[src/rtl/pipe_scoreboard.sv]
// pipe_scoreboard: tracks in-flight register writes, decides load-use stall and registers EX forward selects
module pipe_scoreboard #(
    parameter  int REG_W     = 5,
    parameter  int DEPTH     = 4,
    parameter  int NSRC      = 2,
    parameter  int ALU_READY = 1,
    parameter  int LD_READY  = 2,
    localparam int FW_W      = $clog2(DEPTH)
) (
    input  logic                    CLK,
    input  logic                    RST,
    input  logic                    advance,
    input  logic                    flush,
    input  logic                    issue_valid,
    input  logic                    issue_wen,
    input  logic                    issue_load,
    input  logic [REG_W-1:0]        issue_dest,
    input  logic [NSRC-1:0]         src_used,
    input  logic [NSRC*REG_W-1:0]   src_sel,
    output logic                    stall,
    output logic [NSRC*FW_W-1:0]    fwd_sel_ex,
    output logic [DEPTH-1:0]        busy,
    output logic [15:0]             stall_cnt
);
    // The WB stage only needs its valid bit: its write is never matched
    logic [DEPTH-1:0]              valid_q, valid_d;
    logic [DEPTH-2:0]              wr_q, wr_d, load_q, load_d;
    logic [DEPTH-2:0][REG_W-1:0]   dest_q, dest_d;
    logic [NSRC*FW_W-1:0]          fwd_q, fwd_d, code;
    logic [NSRC-1:0]               haz;
    logic [15:0]                   cnt_q, cnt_d;
    logic                          issue;

    assign stall      = issue_valid & |haz;
    assign issue      = issue_valid & ~stall;
    assign busy       = valid_q;
    assign fwd_sel_ex = fwd_q;
    assign stall_cnt  = cnt_q;

    // Per source: scan oldest to youngest so the youngest matching producer wins
    always_comb begin
        code = '0;
        haz  = '0;
        for (int i = 0; i < NSRC; i++) begin
            for (int s = DEPTH - 2; s >= 0; s--) begin
                if (src_used[i] && wr_q[s] && dest_q[s] == src_sel[i*REG_W +: REG_W]) begin
                    haz[i] = (s + 1) < (load_q[s] ? LD_READY : ALU_READY);
                    code[i*FW_W +: FW_W] = haz[i] ? '0 : FW_W'(s + 1);
                end
            end
        end
    end

    // Next state: advance shifts the pipe, flush then bubbles the killed slots
    always_comb begin
        valid_d = valid_q;
        wr_d    = wr_q;
        load_d  = load_q;
        dest_d  = dest_q;
        fwd_d   = fwd_q;
        cnt_d   = (advance && stall && cnt_q != 16'hFFFF) ? cnt_q + 16'd1 : cnt_q;
        if (advance) begin
            valid_d = {valid_q[DEPTH-2:0], issue};
            wr_d    = {wr_q[DEPTH-3:0], issue & issue_wen & |issue_dest};
            load_d  = {load_q[DEPTH-3:0], issue & issue_load};
            dest_d  = {dest_q[DEPTH-3:0], issue_dest};
            fwd_d   = issue ? code : '0;
        end
        if (flush) begin
            valid_d[0] = 1'b0;
            wr_d[0]    = 1'b0;
            fwd_d      = '0;
            if (advance) begin
                valid_d[1] = 1'b0;
                wr_d[1]    = 1'b0;
            end
        end
    end

    // State registers, cleared asynchronously
    always_ff @(posedge CLK or posedge RST) begin
        if (RST) begin
            valid_q <= '0;
            wr_q    <= '0;
            load_q  <= '0;
            dest_q  <= '0;
            fwd_q   <= '0;
            cnt_q   <= '0;
        end else begin
            valid_q <= valid_d;
            wr_q    <= wr_d;
            load_q  <= load_d;
            dest_q  <= dest_d;
            fwd_q   <= fwd_d;
            cnt_q   <= cnt_d;
        end
    end
endmodule

[config.mk]
export PLATFORM = asap7
export DESIGN_NAME = pipe_scoreboard
export DESIGN_NICKNAME = d
export VERILOG_FILES = /design/src/rtl/pipe_scoreboard.sv
export SDC_FILE = /design/constraint.sdc
export NUM_CORES = 1
export LEC_CHECK = 0
export BUFFER_PORTS_ARGS = -buffer_cell BUFx2_ASAP7_75t_R
export CAP_MARGIN = 20
export CORE_ASPECT_RATIO = 0.5
export CORE_MARGIN = 2
export CORE_UTILIZATION = 56
export CORNER = TC
export CTS_CLUSTER_SIZE = 10
export DETAILED_ROUTE_END_ITERATION = 6
export GPL_TIMING_DRIVEN = 0
export PLACE_DENSITY = 0.92
export SYNTH_ARGS = -nofsm -noshare
export SYNTH_HDL_FRONTEND = slang
export SYNTH_SLANG_ARGS = --single-unit
[constraint.sdc]
# times in ps, capacitances in fF
create_clock -name CLK -period 860 [get_ports CLK]
set_input_delay 129 -clock CLK [delete_from_list [all_inputs] [get_ports CLK]]
set_output_delay 129 -clock CLK [all_outputs]
set_load 5 [all_outputs]
[asap7_excerpts/config.mk]
# Some lines of asap7/config.mk
# The design's config.mk overrides what is set with ?=.
export DONT_USE_CELLS          = *x1p*_ASAP7* *xp*_ASAP7*
export DONT_USE_CELLS          += SDF* ICG*
export MIN_ROUTING_LAYER       ?= M2
export MIN_CLK_ROUTING_LAYER   ?= M4
export MAX_ROUTING_LAYER       ?= M7
[asap7_excerpts/tech.lef]
# Some lines of asap7/lef/asap7_tech_1x_201209.lef
LAYER M1
  TYPE ROUTING ;
  DIRECTION VERTICAL ;
  PITCH 0.036 ;
  WIDTH 0.018 ;
END M1
LAYER M2
  TYPE ROUTING ;
  DIRECTION HORIZONTAL ;
  WIDTH 0.018 ;
  PITCH 0.045 0.036 ;
END M2
LAYER M3
  TYPE ROUTING ;
  DIRECTION VERTICAL ;
  PITCH 0.036 ;
  WIDTH 0.018 ;
END M3
LAYER M4
  TYPE ROUTING ;
  DIRECTION HORIZONTAL ;
  PITCH 0.048 ;
  WIDTH 0.024 ;
END M4
LAYER M5
  TYPE ROUTING ;
  DIRECTION VERTICAL ;
  PITCH 0.048 ;
  WIDTH 0.024 ;
END M5
LAYER M6
  TYPE ROUTING ;
  DIRECTION HORIZONTAL ;
  PITCH 0.064 ;
  WIDTH 0.032 ;
END M6
LAYER M7
  TYPE ROUTING ;
  DIRECTION VERTICAL ;
  PITCH 0.064 ;
  WIDTH 0.032 ;
  TYPE ROUTING ;
  DIRECTION VERTICAL ;
END M7
# Some lines of asap7/lef/asap7sc7p5t_28_R_1x_220121a.lef
SITE asap7sc7p5t
  CLASS CORE ;
  SIZE 0.054 BY 0.270 ;
END asap7sc7p5t
[asap7_excerpts/setRC.tcl]
# Some lines of asap7/setRC.tcl
# Resistance in kohm and capacitance in fF, per um of wire. Final timing uses extracted values instead.
set_layer_rc -layer M2 -resistance 4.62311E-02 -capacitance 1.84542E-01
set_layer_rc -layer M3 -resistance 3.63251E-02 -capacitance 1.53955E-01
set_layer_rc -layer M4 -resistance 2.03083E-02 -capacitance 1.89434E-01
set_layer_rc -layer M5 -resistance 1.93005E-02 -capacitance 1.71593E-01
set_layer_rc -layer M6 -resistance 1.18619E-02 -capacitance 1.76146E-01
set_layer_rc -layer M7 -resistance 1.25311E-02 -capacitance 1.47030E-01
set_wire_rc -signal -resistance 3.23151E-02 -capacitance 1.73323E-01
set_wire_rc -clock -resistance 5.13971E-02 -capacitance 1.44549E-01
[asap7_excerpts/cells.lib]
/* Parts of the Liberty data used for synthesis and timing (excerpt, values as in the source). It
   holds, for a selection of cell families, the type with the most total area after synthesis of the
   first run. Some cells of the worst setup path after layout of the first run are included. Some of
   that path's arcs have their delay table, with only the index points near the path's slews and
   loads. Where several tables fit an arc's edges, the slowest sets its delay; tables that set no
   delay on this path are left out. Further tables are examples, with their first few index points
   only. Units and nominal conditions, the same in each file, are given once. Other cells,
   attributes and tables are omitted. */
/* asap7/lib/NLDM/asap7sc7p5t_INVBUF_RVT_TT_nldm_220122.lib.gz */
library (asap7sc7p5t_INVBUF_RVT_TT_nldm_211120) {
  delay_model : table_lookup;
  capacitive_load_unit (1,ff);
  leakage_power_unit : "1pW";
  time_unit : "1ps";
  voltage_unit : "1V";
  input_threshold_pct_fall : 50;
  input_threshold_pct_rise : 50;
  nom_temperature : 25;
  nom_voltage : 0.7;
  output_threshold_pct_fall : 50;
  output_threshold_pct_rise : 50;
  slew_lower_threshold_pct_fall : 10;
  slew_lower_threshold_pct_rise : 10;
  slew_upper_threshold_pct_fall : 90;
  slew_upper_threshold_pct_rise : 90;
  operating_conditions (PVT_0P7V_25C) {
    process : 1;
    temperature : 25;
    voltage : 0.7;
  }
  lu_table_template (delay_template_7x7_x1) {
    variable_1 : input_net_transition;
    variable_2 : total_output_net_capacitance;
  }
  cell (BUFx2_ASAP7_75t_R) {
    area : 0.0729;
    pin (Y) {
      direction : output;
      function : "A";
      timing () {
        related_pin : "A";
        timing_sense : positive_unate;
        timing_type : combinational;
        cell_rise (delay_template_7x7_x1) {
          index_1 ("10, 20");
          index_2 ("1.44, 2.88, 5.76, 11.52");
          values ( \
            "18.9382, 22.2233, 28.3809, 39.8884", \
            "22.2077, 25.515, 31.5351, 43.0399" \
          );
        }
      }
    }
    pin (A) {
      direction : input;
      capacitance : 0.534279;
      rise_capacitance : 0.534279;
      fall_capacitance : 0.53423;
    }
  }
  cell (INVx1_ASAP7_75t_R) {
    area : 0.04374;
    leakage_power () {
      value : 51.1588;
    }
    pin (Y) {
      direction : output;
      function : "!A";
      timing () {
        related_pin : "A";
        timing_sense : negative_unate;
        timing_type : combinational;
        cell_rise (delay_template_7x7_x1) {
          index_1 ("10, 20");
          index_2 ("0.72, 1.44, 2.88");
          values ( \
            "8.69936, 11.6159, 17.3129", \
            "11.5932, 15.2686, 21.1646" \
          );
        }
      }
    }
    pin (A) {
      direction : input;
      capacitance : 0.619928;
      rise_capacitance : 0.619928;
      fall_capacitance : 0.619647;
    }
  }
}
/* asap7/lib/NLDM/asap7sc7p5t_OA_RVT_TT_nldm_211120.lib.gz */
library (asap7sc7p5t_OA_RVT_TT_nldm_211120) {
  cell (OA21x2_ASAP7_75t_R) {
    area : 0.10206;
    leakage_power () {
      value : 177.822;
    }
    pin (Y) {
      direction : output;
      function : "(A1 * B) + (A2 * B)";
    }
    pin (A1) {
      direction : input;
      capacitance : 0.554684;
      rise_capacitance : 0.547145;
      fall_capacitance : 0.554684;
    }
    pin (A2) {
      direction : input;
      capacitance : 0.584891;
      rise_capacitance : 0.583924;
      fall_capacitance : 0.584891;
    }
    pin (B) {
      direction : input;
      capacitance : 0.572654;
      rise_capacitance : 0.572654;
      fall_capacitance : 0.565111;
    }
  }
}
/* asap7/lib/NLDM/asap7sc7p5t_SEQ_RVT_TT_nldm_220123.lib */
library (asap7sc7p5t_SEQ_RVT_TT_nldm_220123) {
  power_lut_template (passive_power_template_7x1) {
    variable_1 : input_transition_time;
  }
  cell (DFFASRHQNx1_ASAP7_75t_R) {
    area : 0.37908;
    leakage_power () {
      value : 288.555;
    }
    pin (QN) {
      direction : output;
      function : "IQN";
    }
    pin (CLK) {
      direction : input;
      capacitance : 0.462899;
      rise_capacitance : 0.462899;
      fall_capacitance : 0.461096;
      internal_power () {
        when : "(!D * !RESETN * !SETN * !QN)";
        rise_power (passive_power_template_7x1) {
          index_1 ("5, 10");
          values ( \
            "0.267014, 0.264108" \
          );
        }
      }
    }
    pin (D) {
      direction : input;
      capacitance : 0.561679;
      rise_capacitance : 0.561679;
      fall_capacitance : 0.558755;
    }
    pin (RESETN) {
      direction : input;
      capacitance : 0.73979;
      rise_capacitance : 0.73979;
      fall_capacitance : 0.737324;
    }
    pin (SETN) {
      direction : input;
      capacitance : 1.07945;
      rise_capacitance : 1.07724;
      fall_capacitance : 1.07945;
    }
    ff (IQN,IQNN) {
      clear : "!SETN";
      clocked_on : "CLK";
      next_state : "!D";
      preset : "!RESETN";
    }
  }
}
/* asap7/lib/NLDM/asap7sc7p5t_SIMPLE_RVT_TT_nldm_211120.lib.gz */
library (asap7sc7p5t_SIMPLE_RVT_TT_nldm_211120) {
  lu_table_template (delay_template_7x7_x1) {
    variable_1 : input_net_transition;
    variable_2 : total_output_net_capacitance;
  }
  power_lut_template (power_template_7x7_x1) {
    variable_1 : input_transition_time;
    variable_2 : total_output_net_capacitance;
  }
  cell (AND2x2_ASAP7_75t_R) {
    area : 0.08748;
    pin (Y) {
      direction : output;
      function : "(A * B)";
      timing () {
        related_pin : "A";
        timing_sense : positive_unate;
        timing_type : combinational;
        cell_fall (delay_template_7x7_x1) {
          index_1 ("20, 40");
          index_2 ("2.88, 5.76");
          values ( \
            "28.5315, 33.8085", \
            "35.2617, 40.5906" \
          );
        }
      }
    }
    pin (A) {
      direction : input;
      capacitance : 0.483326;
      rise_capacitance : 0.483326;
      fall_capacitance : 0.470103;
    }
    pin (B) {
      direction : input;
      capacitance : 0.526322;
      rise_capacitance : 0.526025;
      fall_capacitance : 0.526322;
    }
  }
  cell (NAND2x1_ASAP7_75t_R) {
    area : 0.08748;
    leakage_power () {
      value : 91.2355;
    }
    pin (Y) {
      direction : output;
      function : "(!A) + (!B)";
    }
    pin (A) {
      direction : input;
      capacitance : 0.990183;
      rise_capacitance : 0.990183;
      fall_capacitance : 0.953971;
    }
    pin (B) {
      direction : input;
      capacitance : 0.990331;
      rise_capacitance : 0.988843;
      fall_capacitance : 0.990331;
    }
  }
  cell (OR4x1_ASAP7_75t_R) {
    area : 0.10206;
    pin (Y) {
      direction : output;
      function : "(A) + (B) + (C) + (D)";
      timing () {
        related_pin : "C";
        timing_sense : positive_unate;
        timing_type : combinational;
        cell_fall (delay_template_7x7_x1) {
          index_1 ("10, 20, 40");
          index_2 ("0.72, 1.44, 2.88");
          values ( \
            "37.0221, 41.0928, 47.6996", \
            "39.0437, 43.1296, 49.7185", \
            "42.902, 46.9748, 53.553" \
          );
        }
      }
    }
    pin (A) {
      direction : input;
      capacitance : 0.596175;
      rise_capacitance : 0.596175;
      fall_capacitance : 0.592498;
    }
    pin (B) {
      direction : input;
      capacitance : 0.551855;
      rise_capacitance : 0.541074;
      fall_capacitance : 0.551855;
    }
    pin (C) {
      direction : input;
      capacitance : 0.547777;
      rise_capacitance : 0.537029;
      fall_capacitance : 0.547777;
    }
    pin (D) {
      direction : input;
      capacitance : 0.567232;
      rise_capacitance : 0.554792;
      fall_capacitance : 0.567232;
    }
  }
  cell (XNOR2x1_ASAP7_75t_R) {
    area : 0.17496;
    pin (Y) {
      direction : output;
      function : "(A * B) + (!A * !B)";
      timing () {
        related_pin : "B";
        timing_sense : positive_unate;
        timing_type : combinational;
        when : "A";
        cell_fall (delay_template_7x7_x1) {
          index_1 ("20, 40");
          index_2 ("0.72, 1.44");
          values ( \
            "22.696, 25.1206", \
            "28.4958, 30.9651" \
          );
        }
      }
    }
    pin (A) {
      direction : input;
      capacitance : 1.51956;
      rise_capacitance : 1.48636;
      fall_capacitance : 1.51956;
    }
    pin (B) {
      direction : input;
      capacitance : 1.51635;
      rise_capacitance : 1.50544;
      fall_capacitance : 1.51635;
    }
  }
  cell (XNOR2x2_ASAP7_75t_R) {
    area : 0.16038;
    leakage_power () {
      value : 236.537;
    }
    pin (Y) {
      direction : output;
      function : "(A * B) + (!A * !B)";
      internal_power () {
        related_pin : "B";
        when : "!A";
        rise_power (power_template_7x7_x1) {
          index_1 ("5, 10");
          index_2 ("1.44, 2.88");
          values ( \
            "0.489691, 0.497529", \
            "0.485732, 0.493245" \
          );
        }
      }
    }
    pin (A) {
      direction : input;
      capacitance : 0.972655;
      rise_capacitance : 0.968393;
      fall_capacitance : 0.972655;
    }
    pin (B) {
      direction : input;
      capacitance : 0.940348;
      rise_capacitance : 0.940348;
      fall_capacitance : 0.83577;
    }
  }
}
# The excerpt's cells in the synthesized netlist of the first run
[synth_cell_usage]
columns = ["cell_type", "count", "total_area_um2"]
rows = [
  ["DFFASRHQNx1", 43, 16.300],
  ["XNOR2x2", 15, 2.406],
  ["XNOR2x1", 13, 2.274],
  ["INVx1", 37, 1.618],
  ["OA21x2", 15, 1.531],
  ["NAND2x1", 16, 1.400],
  ["OR4x1", 11, 1.123],
  ["AND2x2", 9, 0.787],
  ["BUFx2", 4, 0.292],
  ["other types (21)", 71, 8.165],
  ["total", 234, 35.896],
]

# Cell delays on the worst setup path of the routed design of the first run
# Extracted parasitics: loads include the wires, and delays are computed at the effective capacitance, not at the whole load.
[layout_launch]
path_kind = "input to output"
input_arrival_ps = 129.0
[layout_arcs]
columns = ["cell_type", "arc", "edge_in_out", "wire_delay_in_ps", "input_slew_ps", "load_fF", "arc_delay_ps"]
rows = [
  ["BUFx2", "A->Y", "fall->fall", 0.0, 0.1, 5.11, 23.6],
  ["XNOR2x1", "B->Y", "fall->fall", 0.4, 22.9, 0.73, 23.6],
  ["OR4x1", "C->Y", "fall->fall", 0.1, 16.6, 1.01, 40.0],
  ["OR4x2", "C->Y", "fall->fall", 0.1, 16.0, 4.99, 56.7],
  ["AND2x2", "A->Y", "fall->fall", 0.9, 31.8, 4.04, 34.5],
  ["INVx1", "A->Y", "fall->rise", 0.2, 19.4, 0.63, 11.0],
  ["AND3x1", "C->Y", "rise->rise", 0.0, 11.6, 0.79, 24.9],
  ["BUFx2", "A->Y", "rise->rise", 0.1, 13.9, 5.37, 28.3],
]
[layout_path_end]
arrival_time_ps = 374.3
required_time_ps = 731.0
setup_slack_ps = 356.7

==> results of run 1 <==
-- synthesized netlist by cell type, drive strengths merged --
library cell / instances / area (um2)
OR3: 9 / 0.7873
XNOR2: 28 / 4.680
OA211: 2 / 0.2333
NAND2: 16 / 1.400
AO32: 3 / 0.3499
OR2: 3 / 0.2624
AND4: 4 / 0.4082
AO31: 1 / 0.2333
OA21: 15 / 1.531
AO22: 4 / 0.5249
DFFASRHQN: 43 / 16.30
AO21: 3 / 0.2624
INV: 37 / 1.618
XOR2: 7 / 1.123
OR4: 15 / 1.589
AND2: 9 / 0.7873
AOI21: 6 / 0.6998
AO211: 1 / 0.2333
AOI22: 1 / 0.1458
OR5: 4 / 0.4666
OA22: 1 / 0.1458
AND3: 1 / 0.08748
OAI22: 2 / 0.2916
BUF: 5 / 0.4374
OAI21: 4 / 0.4666
NOR2: 9 / 0.7873
TIEHI: 1 / 0.04374
-- area by class of cell --
type | count | area (um2)
repair buffers | 49 | 3.820
clock buffers | 7 | 0.8894
tie cells | 43 | 1.881
inverters | 37 | 1.633
multi-input cells | 148 | 17.50
well taps | 40 | 1.166
plain buffers | 5 | 0.4374
flip-flops and latches | 43 | 16.30
clock inverters | 1 | 0.07290
fillers | 291 | 16.96
-- critical path, cell delays in order --
cell	delay, ps
BUFx2	24
XNOR2x1	24
OR4x1	40
OR4x2	57
AND2x2	35
INVx1	11
AND3x1	25
BUFx2	28
-- state kept, by name, indices dropped and copies added (netlist names) --
| signal | flops |
|---|---|
| stall_cnt | 16 |
| dest_q | 15 |
| busy | 4 |
| fwd_sel_ex | 4 |
| wr_q | 3 |
| load_q | 1 |
-- per-layer routing --
layer,up-vias,track usage [%],routed length [um]
M5,0,2.445,39
M6,0,0,0
M4,34,2.451,86
M7,-,0,0
M2,1343,11.87,239
M1,912,-,-
M3,182,13.40,372
-- layout by cell type (no fill, tap or decap), types with 9 or more instances in the layout --
| cell | Yosys | final |
|---|---|---|
| NAND2x1 | 16 | 16 |
| AND2x2 | 9 | 9 |
| TIEHIx1 | 1 | 43 |
| BUFx2 | 4 | 52 |
| NOR2x1 | 9 | 9 |
| INVx1 | 37 | 36 |
| XNOR2x2 | 15 | 15 |
| DFFASRHQNx1 | 43 | 43 |
| XNOR2x1 | 13 | 13 |
| OR3x1 | 9 | 9 |
| OR4x1 | 11 | 11 |
| OA21x2 | 15 | 15 |
-- cell families (layout without fill, tap and decap cells) --
kind of cell    after synthesis  after routing
compound gates               43             43
buf+inv                      42             99
simple gates                 70             70
flops                        43             43
other cells                   1             43
xor+xnor                     35             35
-- power by group through the flow --
| stage | sequential [W] | combinational (W) | clock [W] |
|---|---|---|---|
| after floorplan | 0.0000513 | 0.0000188 | 0 |
| after global placement | 0.0000519 | 0.0000236 | 0 |
| after detailed placement | 0.0000520 | 0.0000247 | 0 |
| after CTS | 0.0000507 | 0.0000248 | 0.0000398 |
| final | 0.0000507 | 0.0000249 | 0.0000393 |
| after global routing | 0.0000509 | 0.0000259 | 0.0000412 |
-- through the flow --
step	hold WS [ps]	util (%)	std cells	setup WS (ps)	total power, W
final	62.55	72.04	373	356.7	0.0001149
after global routing	64.46	72.04	373	347.6	0.0001181
after CTS	62.49	72.04	373	357.3	0.0001153
after detailed placement	62.85	70.46	365	358.1	0.00007677
after global placement	60.85	69.90	364	363.0	0.00007560
after floorplan	59.32	-	276	410.9	0.00007008
-- worst min-delay path by stage --
stage                                 start                 to  slack [ps]  cells after the start
after detailed placement  wr_q[1]$_DFF_PP0_  wr_q[1]$_DFF_PP0_          63                      1
after global placement    busy[1]$_DFF_PP0_  busy[1]$_DFF_PP0_          61                      1
after global routing      busy[1]$_DFF_PP0_  busy[1]$_DFF_PP0_          64                      1
final                     busy[1]$_DFF_PP0_  busy[1]$_DFF_PP0_          63                      1
after floorplan           busy[1]$_DFF_PP0_  busy[1]$_DFF_PP0_          59                      1
after CTS                 wr_q[1]$_DFF_PP0_  wr_q[1]$_DFF_PP0_          62                      1
==> impl_metrics.py, run 1 <==
metrics = {
    "power": {
        "swShare_pct": 31.65,
        "switchingPower_w": 0.00003637,
        "clockPowerShare_pct": 34.2,
        "combPwrFrac_pct": 21.7,
        "seqPwrFrac_pct": 44.1,
        "powerDensity_mw_per_mm2": 2630,
        "internal_power_w": 0.00007853,
        "p_leak_nw": 31.76,
        "max-vdd-ir-drop_mv": 1.364,
    },
    "synth": {
        "syn-cell-area_um2": 35.90,
        "avgSynthCellArea_um2": 0.1534,
        "synth-simple-area-share_pct": 18.32,
        "synth_compound_area_share_pct": 14.26,
        "ys.warnings.count": 1,
        "synth-adder-area-share_pct": 0,
        "post_synth_xor_area_fraction_pct": 16.17,
        "synth_comb_area_leader": "simple AND/OR/NAND/NOR gates",
        "syn_inst": 234,
        "ys_types": 30,
        "yosys_register_bits": 43,
        "synth-seq-area-share_pct": 45.41,
    },
    "clocking": {
        "cts_buffer_depth": 2,
        "cts_tree": "done",
        "clock-sinks": 43,
        "cts_setup_buffers": 0,
        "htreeDepth": 2,
        "root_buffer": "BUFx4",
        "clk_pin_slew_ps": 26,
        "ctsHoldBuffers": 0,
        "tritoncts.num_buffers": 5,
        "cts_resized": 0,
        "worstSkewPairLatency_ps": 58,
    },
    "worst_setup_path": {
        "reg2reg_slack_ps": 506,
        "rr_worst_depth": 7,
        "crit_type": "primary input to primary output",
        "startpoint": "src_sel[7]",
        "endpoint_kind": "primary output",
        "cp_data_required_time_ps": 731,
        "cp_max_fo": 5,
        "endpoint": "stall",
        "cp-start-kind": "primary input",
        "r2r_start": "dest_q[2]$_DFFE_PP0P_",
        "timing.rr.end": "stall_cnt[3]$_DFFE_PP0P_",
        "critPathArrivalTime_ps": 374,
    },
    "routing": {
        "drc": 0,
        "first_pass_iters": 2,
        "drt_iter0_markers": 96,
        "vias_per_cell": 6.625,
        "wl_per_cell_um": 1.979,
        "ant_nets": 0,
        "num_vias": 2471,
        "finalWirelength_um": 738,
    },
    "grt": {
        "grt_pass1_wl_mm": 1.167,
        "grt_max_degree": 30,
        "grt_overflow": 0,
        "grt_pass1_vias": 2409,
        "grt_usage_pct": 6.190,
    },
    "floorplanning": {
        "dieHeight_um": 9.661,
        "num_io_pins": 49,
        "die_area_um2": 148.0,
        "coreArea_um2": 60.65,
        "fp.dieW_um": 15.32,
        "start_util_pct": 59.18,
        "row_count": 20,
    },
    "layout": {
        "finalNetCount": 356,
        "syn_to_final_growth_pct": 21.73,
        "design_area_um2": 43.70,
        "drive_gt1_share_pct": 36.34,
        "num_antenna_cells": 0,
    },
    "run_status": {
        "outcome": "finished, final reports clean",
    },
    "sta": {
        "timing.setup.tns_ps": 0,
        "finalSetupViolCount": 0,
        "layout_min_cycle_time_ps": 503.3,
        "rsz0062_at_grt": "no",
        "finalHoldViolCount": 0,
        "max_freq_ghz": 1.987,
        "tightest_slew_ps": 72.16,
        "slew_headroom_pct": 77.45,
        "maxSlewViolCount": 0,
        "finalCritPeriodShare_pct": 58.52,
        "clock_skew_ps": 3.926,
    },
    "placement": {
        "gp_congestion": 0.5449,
        "port_buffers": 48,
        "place_area_um2": 42.73,
        "dpl.hpwl_um": 606.5,
    },
    "min_path": {
        "hp-class": "flip-flop to flip-flop",
    },
    "flow_run": {
        "maxCapViolations": 0,
    },
}
(Power assumes the default switching activity.)
==> inputs of run 2 (changes only) <==
--- a/config.mk
+++ b/config.mk
@@ -9,12 +9,12 @@
 export CAP_MARGIN = 20
 export CORE_ASPECT_RATIO = 0.5
 export CORE_MARGIN = 2
-export CORE_UTILIZATION = 56
+export CORE_UTILIZATION = 51
 export CORNER = TC
 export CTS_CLUSTER_SIZE = 10
 export DETAILED_ROUTE_END_ITERATION = 6
 export GPL_TIMING_DRIVEN = 0
-export PLACE_DENSITY = 0.92
+export PLACE_DENSITY = 0.89
 export SYNTH_ARGS = -nofsm -noshare
 export SYNTH_HDL_FRONTEND = slang
 export SYNTH_SLANG_ARGS = --single-unit
==> constraint.sdc (replaced) <==
# times in ps, capacitances in fF
create_clock -name CLK -period 410 [get_ports CLK]
set_input_delay 61.5 -clock CLK [delete_from_list [all_inputs] [get_ports CLK]]
set_output_delay 61.5 -clock CLK [all_outputs]
set_load 5 [all_outputs]
==> impl_metrics.py, run 2 (synthesis results as in run 1) <==
metrics = {
    "layout": {
        "final_cell_mix": "BUFx2 (51), DFFASRHQNx1 (43), TIEHIx1 (43)",
        "largest_reg_flops": 16,
        "drive_gt1_share_pct": 38.48,
        "finalNetCount": 366,
        "final_common_cell": "BUFx2",
        "syn_to_final_growth_pct": 25.02,
        "num_antenna_cells": 0,
    },
    "flow_run": {
        "maxCapViolations": 0,
    },
    "grt": {
        "grt_overflow": 0,
        "grt_max_degree": 34,
        "grt_pass1_vias": 2438,
        "grt_pass1_wl_mm": 1.204,
        "grt_usage_pct": 5.843,
    },
    "clocking": {
        "clock-sinks": 43,
        "root_buffer": "BUFx4",
        "cts_buffer_depth": 2,
        "cts_tree": "done",
        "clk_pin_slew_ps": 26,
        "tritoncts.num_buffers": 5,
        "ctsHoldBuffers": 0,
        "worstSkewPairLatency_ps": 57,
        "htreeDepth": 2,
    },
    "floorplanning": {
        "start_util_pct": 53.78,
        "row_count": 21,
        "dieHeight_um": 9.932,
        "num_io_pins": 49,
        "coreArea_um2": 66.75,
        "die_area_um2": 157.6,
        "fp.dieW_um": 15.86,
    },
    "sta": {
        "finalHoldViolCount": 0,
        "timing.setup.tns_ps": 0,
        "layout_min_cycle_time_ps": 402.9,
        "slew_headroom_pct": 79.75,
        "tightest_slew_ps": 64.81,
        "finalSetupViolCount": 0,
        "rsz0062_at_grt": "no",
        "finalCritPeriodShare_pct": 98.27,
        "max_freq_ghz": 2.482,
        "maxSlewViolCount": 0,
        "clock_skew_ps": 3.528,
    },
    "worst_setup_path": {
        "cp_data_required_time_ps": 349,
        "cp-start-kind": "flip-flop",
        "reg2reg_slack_ps": 45,
        "endpoint_kind": "primary output",
        "crit_type": "flip-flop to primary output",
        "cp_max_fo": 4,
        "critPathArrivalTime_ps": 341,
    },
    "power": {
        "p_total_w": 0.0002539,
        "p_leak_nw": 33.81,
        "powerDensity_mw_per_mm2": 5657,
        "max-vdd-ir-drop_mv": 2.890,
    },
    "placement": {
        "dpl.hpwl_um": 584.9,
        "port_buffers": 48,
        "gp_congestion": 0.5569,
    },
    "routing": {
        "first_pass_iters": 4,
        "num_vias": 2523,
        "drt_iter0_markers": 81,
        "finalWirelength_um": 743,
        "vias_per_cell": 6.553,
        "wl_per_cell_um": 1.930,
        "drc": 0,
        "ant_nets": 0,
    },
    "run_status": {
        "outcome": "finished, final reports clean",
    },
    "min_path": {
        "hp-class": "primary input to async pin",
    },
}
==> run 2: changes by cell type in the layout (fill, tap and decap cells not counted), sizes merged <==
cell	before	now
INV	38	37
BUF	61	72
==> run 2: area by class of cell <==
cell class	count	area [um2]
multi-input cells	148	17.55
fillers	321	21.87
plain buffers	5	0.4374
clock buffers	8	1.123
repair buffers	59	4.709
tie cells	43	1.881
flip-flops and latches	43	16.30
inverters	37	1.648
well taps	42	1.225
==> run 2: worst max-delay path: stages (launching register included) <==
cell and delay, ps:
DFFASRHQNx1 82, XNOR2x1 32, OR4x1 38, OR4x2 51, AND2x4 25, INVx2 7, AND3x1 23, BUFx3 24
==> run 2: path summary, 6_finish.rpt <==
path                                            start                   endpoint  cells past startpoint
worst max-delay path            dest_q[4]$_DFFE_PP0P_                      stall                      7
worst min-delay path                              RST  stall_cnt[11]$_DFFE_PP0P_                      2
worst max register to register  dest_q[4]$_DFFE_PP0P_   stall_cnt[3]$_DFFE_PP0P_                      8
worst min register to register      busy[1]$_DFF_PP0_          busy[1]$_DFF_PP0_                      1
max in group asynchronous                         RST      dest_q[9]$_DFFE_PP0P_                      3
min in group CLK                        issue_dest[0]      dest_q[0]$_DFFE_PP0P_                      2
==> run 2: through the flow <==
stage               cells  setup slack (ps)  cell area [um2]  utilization [%]  hold WS, ps
floorplan             276             70.04            37.73                -        59.32
global placement      366             47.64            42.46            63.61        60.99
detailed placement    367             44.80            42.79            64.11        61.78
CTS                   383             2.226            44.67            66.93        9.154
global route          385            0.3750            44.88            67.23        8.429
finish                385             7.099            44.88            67.23        8.820
==> run 2: repair_timing <==
item,in CTS,in global routing
pin swaps,2,4
endpoints found under the hold margin,0,0
setup buffers,8,2
gates resized for setup,1,2
setup endpoints to repair,1,1
==> run 2: routing by layer <==
layer / part of all wire [%] / routed length (um) / up-vias / track usage [%]
M1: - / - / 934 / -
M2: 33 / 245 / 1392 / 11.62
M3: 52 / 389 / 164 / 12.71
M4: 10 / 75 / 33 / 2.249
M5: 4.4 / 33 / 0 / 1.814
M6: 0 / 0 / 0 / 0
M7: 0 / 0 / - / 0
==> run 2: report_power, final <==
part | switching, W | internal [W] | leakage [nW]
clock | 0.0000403 | 0.0000526 | 1.52
combinational | 0.0000263 | 0.0000290 | 25.1
sequential | 0.00000937 | 0.0000962 | 7.21
total | 0.0000760 | 0.000178 | 33.8
==> inputs of run 3 (changes only) <==
--- a/config.mk
+++ b/config.mk
@@ -8,13 +8,14 @@
 export BUFFER_PORTS_ARGS = -buffer_cell BUFx2_ASAP7_75t_R
 export CAP_MARGIN = 20
 export CORE_ASPECT_RATIO = 0.5
-export CORE_MARGIN = 2
+export CORE_MARGIN = 3
 export CORE_UTILIZATION = 51
 export CORNER = TC
 export CTS_CLUSTER_SIZE = 10
 export DETAILED_ROUTE_END_ITERATION = 6
 export GPL_TIMING_DRIVEN = 0
 export PLACE_DENSITY = 0.89
+export REMOVE_ABC_BUFFERS = 1
 export SYNTH_ARGS = -nofsm -noshare
 export SYNTH_HDL_FRONTEND = slang
 export SYNTH_SLANG_ARGS = --single-unit
==> impl_metrics.py, run 3 (synthesis results as in run 1) <==
metrics = {
    "grt": {
        "grt_pass1_wl_mm": 1.224,
        "grt_usage_pct": 4.489,
        "grt_overflow": 0,
        "grt_pass1_vias": 2426,
        "grt_max_degree": 28,
    },
    "clocking": {
        "worstSkewPairLatency_ps": 56,
        "cts_tree": "done",
        "root_buffer": "BUFx4",
        "tritoncts.num_buffers": 5,
        "clock-sinks": 43,
        "cts_buffer_depth": 2,
        "ctsHoldBuffers": 0,
        "clk_pin_slew_ps": 24,
        "htreeDepth": 2,
    },
    "layout": {
        "utilization_pct": 66.14,
        "drive_gt1_share_pct": 37.94,
        "final_cell_mix": "BUFx2 (49), DFFASRHQNx1 (43), TIEHIx1 (43)",
        "num_antenna_cells": 0,
        "layout.cells.non_filler": 382,
        "largest_reg_flops": 16,
        "finalNetCount": 363,
        "final_common_cell": "BUFx2",
        "syn_to_final_growth_pct": 23.56,
    },
    "placement": {
        "dpl.cell_count": 362,
        "dpl.hpwl_um": 608.6,
        "gp_congestion": 0.5274,
        "port_buffers": 48,
    },
    "routing": {
        "vias_per_cell": 6.657,
        "drc": 0,
        "wl_per_cell_um": 2.086,
        "finalWirelength_um": 797,
        "first_pass_iters": 3,
        "num_vias": 2543,
        "drt_iter0_markers": 40,
        "ant_nets": 0,
    },
    "sta": {
        "clock_skew_ps": 2.933,
        "finalSetupViolCount": 0,
        "finalHoldViolCount": 0,
        "maxSlewViolCount": 0,
        "finalCritPeriodShare_pct": 97.89,
        "timing.setup.tns_ps": 0,
        "tightest_slew_ps": 209.9,
        "slew_headroom_pct": 34.39,
        "max_freq_ghz": 2.492,
        "rsz0062_at_grt": "no",
        "layout_min_cycle_time_ps": 401.4,
    },
    "worst_setup_path": {
        "rr_worst_depth": 7,
        "reg2reg_slack_ps": 30,
        "cp-start-kind": "flip-flop",
        "r2r_start": "dest_q[1]$_DFFE_PP0P_",
        "crit_type": "flip-flop to primary output",
        "cp_data_required_time_ps": 349,
        "timing.rr.end": "stall_cnt[11]$_DFFE_PP0P_",
        "cp_max_fo": 4,
        "critPathArrivalTime_ps": 340,
        "endpoint_kind": "primary output",
    },
    "floorplanning": {
        "dieHeight_um": 11.93,
        "coreArea_um2": 67.05,
        "num_io_pins": 49,
        "die_area_um2": 213.2,
        "fp.dieW_um": 17.86,
        "row_count": 21,
        "start_util_pct": 53.53,
    },
    "power": {
        "powerDensity_mw_per_mm2": 5363,
        "p_leak_nw": 32.85,
        "max-vdd-ir-drop_mv": 2.107,
    },
    "run_status": {
        "outcome": "finished, final reports clean",
    },
    "flow_run": {
        "maxCapViolations": 0,
    },
    "min_path": {
        "hp-class": "primary input to async pin",
    },
}
==> run 3: changes by cell type in the layout (fill, tap and decap cells not counted) <==
| cell | delta |
|---|---|
| BUFx10 | -2 |
| BUFx2 | -2 |
| BUFx3 | +2 |
| BUFx6f | -1 |
==> run 3: area by class of cell <==
cell class / count / area [um2]
clock buffers: 8 / 0.8602
multi-input cells: 148 / 17.55
repair buffers: 61 / 4.884
flip-flops and latches: 43 / 16.30
tie cells: 43 / 1.881
fillers: 328 / 22.70
inverters: 37 / 1.648
well taps: 42 / 1.225
==> run 3: what timing repair did <==
action,in CTS,in global routing
setup endpoints to repair,1,1
setup buffers,9,3
pin swaps,2,4
gates resized for setup,1,2
==> run 3: worst max-delay path by stage <==
stage | from | end | slack (ps)
final | dest_q[1]$_DFFE_PP0P_ | stall | 9
after CTS | dest_q[1]$_DFFE_PP0P_ | stall | 1
after floorplan | dest_q[4]$_DFFE_PP0P_ | stall | 70
after global routing | dest_q[1]$_DFFE_PP0P_ | stall | 0.2
after global placement | dest_q[2]$_DFFE_PP0P_ | stall | 48
after detailed placement | dest_q[2]$_DFFE_PP0P_ | stall | 46
==> run 3: critical path, cell delays in order (launching register included) <==
cell	delay, ps
DFFASRHQNx1	84
XNOR2x1	32
OR4x1	38
OR4x2	50
AND2x4	25
INVx2	7
AND3x1	23
BUFx3	24
==> run 3: stage by stage <==
stage | worst slack (ps) | hold WS [ps] | instance area (um2) | power [W]
6_report | 8.638 | 16.13 | 44.35 | 0.0002378
2_1_floorplan | 70.04 | 57.87 | 37.30 | 0.0001456
4_1_cts | 0.9785 | 16.57 | 44.06 | 0.0002372
3_3_place_gp | 47.90 | 61.61 | 42.02 | 0.0001578
5_1_grt | 0.2412 | 16.01 | 44.35 | 0.0002452
3_5_place_dp | 46.46 | 62.71 | 42.35 | 0.0001598
==> run 3: routing by layer <==
layer,routed length [um],up-vias,global-route usage (%)
M1,-,927,-
M2,233,1394,8.171
M3,383,174,8.891
M4,89,48,1.919
M5,91,0,3.181
M6,0,0,0
M7,0,-,0
==> run 3: where the power goes <==
| part | switching, W | total [W] | leakage (nW) | internal [W] |
|---|---|---|---|---|
| sequential | 0.00000942 | 0.000106 | 7.21 | 0.0000962 |
| clock | 0.0000396 | 0.0000767 | 1.04 | 0.0000371 |
| combinational | 0.0000263 | 0.0000555 | 24.6 | 0.0000292 |
